===== src/rtl/uart_rx_if.sv =====
// Receiver-side byte interface of uart_rx: received byte, its strobe, busy and framing-error flags.
interface uart_rx_if;
  logic [7:0] rx_data;
  logic       rx_valid;
  logic       rx_busy;
  logic       rx_frame_err;

  modport master (output rx_data, rx_valid, rx_busy, rx_frame_err);
  modport slave  (input  rx_data, rx_valid, rx_busy, rx_frame_err);
endinterface


===== src/rtl/uart_rx.sv =====
// 8N1 UART receiver with 16x oversampling and a two-flop input synchroniser.
// Define UART_RX_MAJORITY_EN to decide each bit by 2-of-3 majority over ticks 7..9.
module uart_rx #(
    parameter int CLK_FREQ  = 50_000_000,
    parameter int BAUD_RATE = 115200
) (
    input  logic       clk,
    input  logic       rst_,
    input  logic       rx_serial,
    uart_rx_if.master  rx
);
    localparam int OS_DIV = CLK_FREQ / (BAUD_RATE * 16);
    localparam int OSW    = (OS_DIV < 2) ? 1 : $clog2(OS_DIV);

    generate
        if (OS_DIV < 2) begin : g_bad_div
            $error("uart_rx: OS_DIV must be at least 2");
        end
    endgenerate

    localparam logic [2:0] IDLE      = 3'd0;
    localparam logic [2:0] START     = 3'd1;
    localparam logic [2:0] DATA      = 3'd2;
    localparam logic [2:0] STOP      = 3'd3;
    localparam logic [2:0] WAIT_IDLE = 3'd4;

    logic           sync1, rxs;
    logic [2:0]     state;
    logic [OSW-1:0] os_cnt;
    logic [3:0]     tick_cnt;
    logic [2:0]     bit_idx;
    logic [7:0]     shift;
    logic [7:0]     data_q;
    logic           valid_q, err_q;
    logic           tick;
    logic           bit_val;

    always_ff @(posedge clk or negedge rst_) begin
        if (!rst_) begin
            sync1 <= 1'b1;
            rxs   <= 1'b1;
        end else begin
            sync1 <= rx_serial;
            rxs   <= sync1;
        end
    end

    // Held at zero while idle so the first tick lands OS_DIV clocks after the start edge.
    always_ff @(posedge clk or negedge rst_) begin
        if (!rst_)
            os_cnt <= '0;
        else if (state == IDLE || os_cnt == OSW'(OS_DIV - 1))
            os_cnt <= '0;
        else
            os_cnt <= os_cnt + 1'b1;
    end

    assign tick = (state != IDLE) && (os_cnt == OSW'(OS_DIV - 1));

`ifdef UART_RX_MAJORITY_EN
    // START decides at tick 9 and restarts tick_cnt there, so ticks 13..15 of
    // DATA/STOP line up with ticks 7..9 of each following bit.
    localparam logic [3:0] START_DEC = 4'd9;
    logic [1:0] maj_q;
    logic [3:0] cap0, cap1;

    assign cap0    = (state == START) ? 4'd7 : 4'd13;
    assign cap1    = (state == START) ? 4'd8 : 4'd14;
    assign bit_val = (maj_q[0] & maj_q[1]) | (maj_q[0] & rxs) | (maj_q[1] & rxs);

    always_ff @(posedge clk or negedge rst_) begin
        if (!rst_)
            maj_q <= 2'b00;
        else if (tick) begin
            if (tick_cnt == cap0) maj_q[0] <= rxs;
            if (tick_cnt == cap1) maj_q[1] <= rxs;
        end
    end
`else
    localparam logic [3:0] START_DEC = 4'd7;
    assign bit_val = rxs;
`endif

    always_ff @(posedge clk or negedge rst_) begin
        if (!rst_) begin
            state    <= IDLE;
            tick_cnt <= 4'd0;
            bit_idx  <= 3'd0;
            shift    <= 8'h00;
            data_q   <= 8'h00;
            valid_q  <= 1'b0;
            err_q    <= 1'b0;
        end else begin
            valid_q <= 1'b0;
            err_q   <= 1'b0;
            case (state)
                IDLE: begin
                    tick_cnt <= 4'd0;
                    if (!rxs) state <= START;
                end
                START: if (tick) begin
                    if (tick_cnt == START_DEC) begin
                        tick_cnt <= 4'd0;
                        bit_idx  <= 3'd0;
                        state    <= bit_val ? IDLE : DATA;
                    end else begin
                        tick_cnt <= tick_cnt + 4'd1;
                    end
                end
                DATA: if (tick) begin
                    tick_cnt <= tick_cnt + 4'd1;
                    if (tick_cnt == 4'd15) begin
                        shift[bit_idx] <= bit_val;
                        bit_idx        <= bit_idx + 3'd1;
                        if (bit_idx == 3'd7) state <= STOP;
                    end
                end
                STOP: if (tick) begin
                    tick_cnt <= tick_cnt + 4'd1;
                    if (tick_cnt == 4'd15) begin
                        if (bit_val) begin
                            data_q  <= shift;
                            valid_q <= 1'b1;
                            state   <= IDLE;
                        end else begin
                            err_q <= 1'b1;
                            state <= WAIT_IDLE;
                        end
                    end
                end
                // A held-low line must not look like a stream of new start bits.
                WAIT_IDLE: if (rxs) state <= IDLE;
                default:   state <= IDLE;
            endcase
        end
    end

    assign rx.rx_data      = data_q;
    assign rx.rx_valid     = valid_q;
    assign rx.rx_frame_err = err_q;
    assign rx.rx_busy      = (state != IDLE);
endmodule


===== src/flat_wrapper.sv =====
// flat-port wrapper written by rule: the top's interface ports become plain ports
module uart_rx_flat 
#(
    parameter int CLK_FREQ  = 50_000_000,
    parameter int BAUD_RATE = 115200
)
  (clk, rst_, rx_serial, rx_rx_data, rx_rx_valid, rx_rx_busy, rx_rx_frame_err);
  uart_rx_if rx_i ();
  input  logic clk;
  input  logic rst_;
  input  logic rx_serial;
  output wire logic [$bits(rx_i.rx_data)-1:0] rx_rx_data;
  output wire logic [$bits(rx_i.rx_valid)-1:0] rx_rx_valid;
  output wire logic [$bits(rx_i.rx_busy)-1:0] rx_rx_busy;
  output wire logic [$bits(rx_i.rx_frame_err)-1:0] rx_rx_frame_err;
  assign rx_rx_data = rx_i.rx_data;
  assign rx_rx_valid = rx_i.rx_valid;
  assign rx_rx_busy = rx_i.rx_busy;
  assign rx_rx_frame_err = rx_i.rx_frame_err;
  uart_rx #(.CLK_FREQ(CLK_FREQ), .BAUD_RATE(BAUD_RATE)) u_core (.clk(clk), .rst_(rst_), .rx_serial(rx_serial), .rx(rx_i));
endmodule

===== config.mk =====
export PLATFORM = asap7
export DESIGN_NAME = uart_rx_flat
export DESIGN_NICKNAME = d
export VERILOG_FILES = /design/src/rtl/uart_rx_if.sv /design/src/rtl/uart_rx.sv /design/src/flat_wrapper.sv
export SDC_FILE = /design/constraint.sdc
export NUM_CORES = 1
export LEC_CHECK = 0
export BUFFER_PORTS_ARGS = -buffer_cell BUFx2_ASAP7_75t_R
export CAP_MARGIN = 20
export CORE_ASPECT_RATIO = 0.5
export CORE_MARGIN = 0.5
export CORE_UTILIZATION = 45
export CORNER = BC
export DETAILED_ROUTE_END_ITERATION = 6
export PLACE_DENSITY = 0.73
export REMOVE_ABC_BUFFERS = 1
export SKIP_LAST_GASP = 1
export SLEW_MARGIN = 20
export SYNTH_ARGS = -nofsm -noshare
export SYNTH_HDL_FRONTEND = slang
export SYNTH_SLANG_ARGS = --single-unit

===== constraint.sdc =====
# times in ps, capacitances in fF
create_clock -name clk -period 245 [get_ports clk]
set_clock_uncertainty 15 [all_clocks]
set_input_delay 0 -clock clk [delete_from_list [all_inputs] [get_ports clk]]
set_output_delay 0 -clock clk [all_outputs]
set_load 1 [all_outputs]

==> impl_metrics.env, run 1 <==
export IMPL_status="complete, no violations"
export IMPL_cp_data_required_time_ps=258
export IMPL_slew_headroom_pct=64.9
export IMPL_port_buffers=13
export IMPL_synthArstFlopShare_pct=100
export IMPL_slew_violations=0
export IMPL_drt_pass1_iter_count=2
export IMPL_die_w_um=12.0
export IMPL_cts_setup_buffers=0
export IMPL_syn_inst=192
export IMPL_root_buffer="BUFx4"
export IMPL_rows=20
export IMPL_ys_types=28
export IMPL_cts_sinks=35
export IMPL_yosys_warnings=1
export IMPL_finalCritPeriodShare_pct=96.8
export IMPL_maxCapViolations=0
export IMPL_crit_end="u_core.rx.rx_data[2]"
export IMPL_syn_to_final_growth_pct=18.8
export IMPL_fin_nets=258
export IMPL_globalRouteOverflowTotal=0
export IMPL_die_h_um=6.51
export IMPL_swShare_pct=30.1
export IMPL_fin_hold_ws_ps=5.51
export IMPL_hpwl_um=320
export IMPL_cts_buffers=5
export IMPL_synth_flop_cell="DFFASRHQNx1"
export IMPL_drcViolationCount=0
export IMPL_r2r_end="u_core.rx.rx_data[2]"
export IMPL_r2r_slack_ps=8
export IMPL_cp_max_fo=11
export IMPL_p_per_area_nw_per_um2=9480
export IMPL_place_congestion=0.577
export IMPL_viasPerCell=6.22
export IMPL_slowest_delay_ps=56
export IMPL_period_needed_ps=237
export IMPL_critPathLaunchType="flop"
export IMPL_clk_pin_slew_ps=17
export IMPL_reg2reg_depth=6
export IMPL_post_route_util_pct=54.9
export IMPL_final_cell_mix="DFFASRHQNx1 (35), TIEHIx1 (35), INVx1 (26)"
export IMPL_fmax_ghz=4.22
export IMPL_instances_no_fill=296
export IMPL_combinationalPowerShare_pct=5.3
export IMPL_die_area_um2=78.4
export IMPL_cts_htree_levels=2
export IMPL_placed_cells=278
export IMPL_clockBufferDepth=2
export IMPL_hold_violations=0
export IMPL_critPathArrivalTime_ps=250
export IMPL_synth_seq_cells=35
export IMPL_reg2reg_from="u_core.tick_cnt[1]"
export IMPL_start_util_pct=46.2
export IMPL_tns_ps=0
export IMPL_drtAntennaViolNets=0
export IMPL_power_frac_clock_pct=52.6
export IMPL_grt_pass1_vias=1669
export IMPL_min_path_type="in -> async"
export IMPL_grt_first_pass_wirelength_um=744
export IMPL_end_kind="flop"
export IMPL_n_antenna_cell=0
export IMPL_syn_area_um2=27.4
export IMPL_ys_seq_area_share_pct=48.5
export IMPL_cp_cell_sequence="NOR3x1, NAND2x1, OR3x1, OR4x1, AND2x2, AOI21x1"
export IMPL_synth_avg_cell_area_um2=0.143
export IMPL_vias=1840
export IMPL_p_sw_mw=0.0926
export IMPL_finalPower_mw=0.308
export IMPL_placed_cell_area_um2=30.9
export IMPL_drt_iter0_markers=21
export IMPL_setup_slack_ps=7.87
export IMPL_setup_viol=0
export IMPL_worstSetupStartpoint="u_core.tick_cnt[1]"
export IMPL_intPower_mw=0.216
export IMPL_wl_per_cell_um=1.45
export IMPL_path_class="reg -> reg"
export IMPL_p_leak_nw=16.5
export IMPL_clock_latency_ps=42
export IMPL_dp_slack_ps=11.2
export IMPL_io_pins=14
export IMPL_drive_gt1_share_pct=27.0
export IMPL_seqPwrFrac_pct=42.1
export IMPL_ir_drop_v=0.00411
export IMPL_routed_wl_um=428
export IMPL_coreArea_um2=59.2
export IMPL_crit_path_top_delay_cell="DFFASRHQNx1"
export IMPL_tritoncts="built"
export IMPL_worst_slew_pin_slew_ps=112
export IMPL_stdcell_area_um2=32.5
export IMPL_rsz0062_at_grt="false"
export IMPL_grtUsageTotal_pct=7.42
export IMPL_grt_max_degree=36
[how the worst min path moves through the flow]
stage / start / end / slack [ps] / depth (start not counted)
after detailed placement: rx_serial / u_core.sync1 / -14 / 1
after global placement: rx_serial / u_core.sync1 / -14 / 1
after CTS: rst_ / u_core.os_cnt[0] / 8 / 5
final: rst_ / u_core.os_cnt[0] / 6 / 5
after global routing: rst_ / u_core.os_cnt[2] / 10 / 5
after floorplan: rst_ / u_core.bit_val / -41 / 0
[kinds of logic after synthesis]
logic type,after synthesis,share of synthesized area [%]
simple gates,75,25.3
xor+xnor,3,1.76
compound gates,40,16.5
flops,35,48.5
other cells,1,0.160
buf+inv,38,7.83
[state kept, by name (all words and copies together), names as in the netlist]
register                flops
u_core.bit_idx              3
u_core.bit_val              1
u_core.os_cnt               5
u_core.rx.rx_data           8
u_core.rx.rx_frame_err      1
u_core.rx.rx_valid          1
u_core.shift                8
u_core.state                3
u_core.sync1                1
u_core.tick_cnt             4
[what timing repair did]
item / 4_1_cts / 5_1_grt
hold endpoints to repair: 36 / 0
resized for setup: 0 / 0
hold buffers: 10 / 0
[cell type report]
type                            count  area (µm²)
Clock buffer                        6       0.744
Clock inverter                      2       0.175
Fill cell                         306        26.7
Inverter                           28        1.25
Multi-Input combinational cell    118        11.9
Sequential cell                    35        13.3
Tap cell                           40        1.17
Tie cell                           35        1.53
Timing Repair Buffer               32        2.46
[metal layers]
layer,vias to the layer above,GRT usage (%),wire (µm)
M6,0,0,0
M1,728,-,-
M4,14,2.16,35
M7,-,0,0
M5,0,2.47,9
M2,998,16.9,165
M3,100,15.0,217
[power groups by stage]
stage	combinational, mW	sequential (mW)	clock, mW
2_1_floorplan	0.00637	0.134	0
3_3_place_gp	0.0126	0.134	0
3_5_place_dp	0.0127	0.134	0
4_1_cts	0.0161	0.130	0.164
5_1_grt	0.0175	0.130	0.171
6_report	0.0163	0.130	0.162
[critical path: cells and delay by family, from the launching register on]
family / cells / cell delay [ps]
AOI/OAI and AO/OA: 1 / 9
DFF: 1 / 56
and+or+nand+nor: 5 / 141
[synthesized netlist by cell type, types with 7 or more instances]
master / number / area [µm²]
AND3x1: 10 / 0.875
AO21x1: 7 / 0.612
OA21x2: 9 / 0.919
NAND2x1: 13 / 1.14
OR3x1: 7 / 0.612
AND2x2: 11 / 0.962
INVx1: 26 / 1.14
BUFx2: 7 / 0.510
NOR2x1: 15 / 1.31
AOI21x1: 14 / 1.63
AND4x1: 10 / 1.02
DFFASRHQNx1: 35 / 13.3
(Power assumes the default switching activity.)
==> run 2, diff against run 1 <==
--- a/config.mk
+++ b/config.mk
@@ -13,2 +13,4 @@
 export CORNER = BC
+export CTS_CLUSTER_DIAMETER = 40
+export CTS_CLUSTER_SIZE = 28
 export DETAILED_ROUTE_END_ITERATION = 6
==> constraint.sdc (replaced) <==
# times in ps, capacitances in fF
create_clock -name clk -period 245 [get_ports clk]
set_clock_uncertainty 15 [all_clocks]
set_input_delay 49 -clock clk [delete_from_list [all_inputs] [get_ports clk]]
set_output_delay 49 -clock clk [all_outputs]
set_load 1 [all_outputs]
==> impl_metrics.env, run 2 (same netlist as run 1, synthesis figures left out) <==
export IMPL_status="complete, no violations"
export IMPL_port_buffers=13
export IMPL_cts_sinks=35
export IMPL_fmax_ghz=4.18
export IMPL_io_pins=14
export IMPL_end_kind="flop"
export IMPL_clock_latency_ps=41
export IMPL_cp_max_fo=11
export IMPL_place_congestion=0.589
export IMPL_grtUsageTotal_pct=7.53
export IMPL_min_path_type="in -> async"
export IMPL_hpwl_um=326
export IMPL_grt_max_degree=21
export IMPL_rows=20
export IMPL_tns_ps=0
export IMPL_die_h_um=6.51
export IMPL_die_area_um2=78.4
export IMPL_worst_slew_pin_slew_ps=66.3
export IMPL_tritoncts="built"
export IMPL_cts_buffers=5
export IMPL_grt_pass1_vias=1768
export IMPL_post_route_util_pct=54.6
export IMPL_slew_violations=0
export IMPL_ir_drop_v=0.00481
export IMPL_clk_pin_slew_ps=17
export IMPL_coreArea_um2=59.2
export IMPL_slew_headroom_pct=79.3
export IMPL_grt_first_pass_wirelength_um=767
export IMPL_instances_no_fill=292
export IMPL_cp_data_required_time_ps=257
export IMPL_drtAntennaViolNets=0
export IMPL_start_util_pct=46.2
export IMPL_slowest_delay_ps=56
export IMPL_drcViolationCount=0
export IMPL_hold_violations=0
export IMPL_crit_path_top_delay_cell="DFFASRHQNx1"
export IMPL_p_leak_nw=16.6
export IMPL_routed_wl_um=428
export IMPL_critPathArrivalTime_ps=252
export IMPL_finalPower_mw=0.314
export IMPL_p_per_area_nw_per_um2=9700
export IMPL_vias=1787
export IMPL_fill_cells=317
export IMPL_final_cell_mix="DFFASRHQNx1 (35), TIEHIx1 (35), INVx1 (26)"
export IMPL_rsz0062_at_grt="false"
export IMPL_viasPerCell=6.12
export IMPL_root_buffer="BUFx4"
export IMPL_cp_cell_sequence="NOR3x1, NAND2x1, OR3x1, OR4x1, AND2x2, AOI21x1"
export IMPL_drt_iter0_markers=32
export IMPL_cts_resized=0
export IMPL_clockBufferDepth=2
export IMPL_drive_gt1_share_pct=25.8
export IMPL_critPathLaunchType="flop"
export IMPL_maxCapViolations=0
export IMPL_cts_htree_levels=2
export IMPL_period_needed_ps=239
export IMPL_finalCritPeriodShare_pct=97.8
export IMPL_wl_per_cell_um=1.47
export IMPL_crit_buf_inv=0
export IMPL_fin_nets=254
export IMPL_n_antenna_cell=0
export IMPL_setup_viol=0
export IMPL_syn_to_final_growth_pct=18.2
export IMPL_critPathTopFamily="simple AND/OR/NAND/NOR gates"
export IMPL_placed_cells=279
export IMPL_die_w_um=12.0
export IMPL_path_class="reg -> reg"
export IMPL_globalRouteOverflowTotal=0
export IMPL_drt_pass1_iter_count=3
-- run 2: cell count changes in the layout (fill, tap and decap cells not counted) --
cell,delta
BUFx2,-7
BUFx3,+3
BUFx8,+1
INVx5,-1
-- run 2: path summary, 6_finish.rpt --
path / start / endpoint / slack, ps / cells past startpoint
worst min register to register: u_core.sync1 / u_core.bit_val / 17 / 1
min in group clk: rx_serial / u_core.sync1 / 14 / 3
max in group asynchronous: rst_ / u_core.rx.rx_data[4] / 155 / 3
worst max-delay path: u_core.tick_cnt[1] / u_core.rx.rx_data[4] / 6 / 6
worst min-delay path: rst_ / u_core.os_cnt[0] / 9 / 2
worst max register to register: u_core.tick_cnt[1] / u_core.rx.rx_data[4] / 6 / 6
-- run 2: routing by layer --
layer | global-route usage (%) | vias up | routed length [µm]
M7 | 0 | - | 0
M6 | 0 | 0 | 0
M5 | 2.47 | 0 | 10
M4 | 2.01 | 12 | 29
M3 | 15.7 | 66 | 222
M2 | 16.8 | 989 | 166
M1 | - | 720 | -
-- run 2: cell type report --
| cell class | instances | area, µm² | share of cell area (%) |
|---|---|---|---|
| Sequential cell | 35 | 13.3 | 41.0 |
| Multi-Input combinational cell | 118 | 11.9 | 36.8 |
| Timing Repair Buffer | 28 | 2.22 | 6.85 |
| Tie cell | 35 | 1.53 | 4.73 |
| Inverter | 28 | 1.25 | 3.88 |
| Tap cell | 40 | 1.17 | 3.61 |
| Clock buffer | 7 | 0.919 | 2.84 |
| Clock inverter | 1 | 0.0729 | 0.225 |
-- run 2: timing repair --
action,4_1_cts,5_1_grt
setup buffers,2,0
endpoints found under the setup margin,1,0
endpoints found under the hold margin,14,1
hold buffers,2,1
-- run 2: metrics by stage --
step	worst slack, ps	area, µm²	hold WS (ps)
floorplan	8.82	28.0	8.21
global placement	15.8	31.0	16.4
detailed placement	10.7	31.0	18.3
CTS	7.74	32.3	2.18
global route	1.55	32.3	8.55
finish	5.51	32.3	8.64
-- run 2: power breakdown --
group | total (mW) | switching [mW] | internal [mW]
logic | 0.0144 | 0.0114 | 0.00301
registers | 0.130 | 0.000355 | 0.129
clock network | 0.169 | 0.0729 | 0.0965
total | 0.314 | 0.0847 | 0.229
==> run 3, diff against run 2 <==
- BUFFER_PORTS_ARGS: -buffer_cell BUFx2_ASAP7_75t_R -> unset
- DONT_BUFFER_PORTS: unset -> 1
- PLACE_DENSITY: 0.73 -> 0.71
==> impl_metrics.env, run 3 (same netlist as run 1, synthesis figures left out) <==
export IMPL_grtUsageTotal_pct=7.10
export IMPL_cp_cell_sequence="OR5x1, OR3x1, OR4x1, AND2x2, AOI21x1"
export IMPL_stdcell_area_um2=31.4
export IMPL_grt_pass1_vias=1603
export IMPL_setup_viol=0
export IMPL_cts_buffers=5
export IMPL_maxCapViolations=0
export IMPL_die_h_um=6.51
export IMPL_globalRouteOverflowTotal=0
export IMPL_multi_input_area_um2=11.9
export IMPL_drive_gt1_share_pct=21.1
export IMPL_clk_pin_slew_ps=16
export IMPL_routed_wl_um=415
export IMPL_hold_path_depth=2
export IMPL_grt_first_pass_wirelength_um=721
export IMPL_fin_nets=239
export IMPL_crit_path_top_delay_cell="DFFASRHQNx1"
export IMPL_die_w_um=12.0
export IMPL_seqCellArea_um2=13.3
export IMPL_cts_setup_buffers=0
export IMPL_place_congestion=0.534
export IMPL_tritoncts="built"
export IMPL_min_path_type="in -> reg"
export IMPL_finalCritPeriodShare_pct=94.8
export IMPL_placed_cell_area_um2=30.0
export IMPL_p_per_area_nw_per_um2=11000
export IMPL_drtAntennaViolNets=0
export IMPL_syn_to_final_growth_pct=14.9
export IMPL_start_util_pct=46.2
export IMPL_root_buffer="BUFx4"
export IMPL_slowest_delay_ps=57
export IMPL_placed_cells=266
export IMPL_final_cell_mix="DFFASRHQNx1 (35), TIEHIx1 (35), INVx1 (26)"
export IMPL_grt_max_degree=36
export IMPL_p_leak_nw=15.8
export IMPL_hpwl_um=323
export IMPL_cp_data_required_time_ps=257
export IMPL_critPathLaunchType="flop"
export IMPL_die_area_um2=78.4
export IMPL_rsz0062_at_grt="false"
export IMPL_hold_violations=0
export IMPL_cts_resized=0
export IMPL_r2r_slack_ps=13
export IMPL_worst_slew_pin_slew_ps=117
export IMPL_coreArea_um2=59.2
export IMPL_end_kind="flop"
export IMPL_status="complete, no violations"
export IMPL_reg2reg_from="u_core.os_cnt[1]"
export IMPL_critPathTopFamily="simple AND/OR/NAND/NOR gates"
export IMPL_instances_no_fill=277
export IMPL_path_class="reg -> reg"
export IMPL_fmax_ghz=4.30
export IMPL_reg2reg_depth=5
export IMPL_io_pins=14
export IMPL_cp_max_fo=11
export IMPL_slew_headroom_pct=63.5
export IMPL_clock_latency_ps=41
export IMPL_r2r_end="u_core.rx.rx_data[4]"
export IMPL_dp_slack_ps=13.7
export IMPL_whs_endpoint="u_core.sync1"
export IMPL_port_buffers=0
export IMPL_fill_cells=308
export IMPL_clockBufferDepth=2
export IMPL_viasPerCell=6.29
export IMPL_period_needed_ps=232
export IMPL_ir_drop_v=0.00548
export IMPL_wl_per_cell_um=1.50
export IMPL_n_antenna_cell=0
export IMPL_cts_htree_levels=2
export IMPL_hold_start="rx_serial"
export IMPL_drt_pass1_iter_count=4
export IMPL_cts_sinks=35
export IMPL_critPathArrivalTime_ps=245
export IMPL_drcViolationCount=0
export IMPL_tns_ps=0
export IMPL_slew_violations=0
export IMPL_setup_slack_ps=12.6
export IMPL_fin_hold_ws_ps=2.31
export IMPL_vias=1743
export IMPL_rows=20
export IMPL_drt_iter0_markers=28
export IMPL_crit_buf_inv=0
[run 3: changes by cell type in the layout (fill, tap and decap cells not counted), sizes merged]
cell / delta
INV: -1
BUF: -14
[run 3: per-stage QoR]
step / utilization, % / power [mW]
finish: 53.1 / 0.346
global route: 53.1 / 0.356
CTS: 53.1 / 0.348
detailed placement: 50.7 / 0.141
global placement: 50.7 / 0.141
floorplan: - / 0.141
[run 3: cell type report]
class                   count  area share, %
clock buffers               8           3.85
flip-flops and latches     35           42.2
inverters                  28           3.99
multi-input cells         118           37.9
tie cells                  35           4.87
repair buffers             13           3.48
well taps                  40           3.71
[run 3: worst max-delay path by stage]
stage	startpoint	endpoint	cells after the start
3_5_place_dp	u_core.os_cnt[1]	u_core.rx.rx_data[2]	5
4_1_cts	u_core.os_cnt[1]	u_core.rx.rx_data[0]	5
2_1_floorplan	u_core.os_cnt[2]	u_core.rx.rx_data[0]	6
6_report	u_core.os_cnt[1]	u_core.rx.rx_data[4]	5
5_1_grt	u_core.os_cnt[1]	u_core.rx.rx_data[0]	5
3_3_place_gp	u_core.os_cnt[1]	u_core.rx.rx_data[4]	5
[run 3: power breakdown]
group	total, mW	internal (mW)	switching (mW)
Combinational	0.0131	0.00207	0.0111
Sequential	0.130	0.130	0.000335
Clock	0.203	0.131	0.0722
[run 3: per-layer routing]
metal | track usage (%) | up-vias | wire length, µm
M2 | 16.3 | 947 | 159
M3 | 14.3 | 95 | 213
M6 | 0 | 0 | 0
M5 | 2.19 | 0 | 9
M7 | 0 | - | 0
M1 | - | 690 | -
M4 | 2.21 | 11 | 33
[run 3: what timing repair did]
action	4_1_cts	5_1_grt
hold buffers	3	0
hold endpoints to repair	36	0
endpoints found under the setup margin	0	0
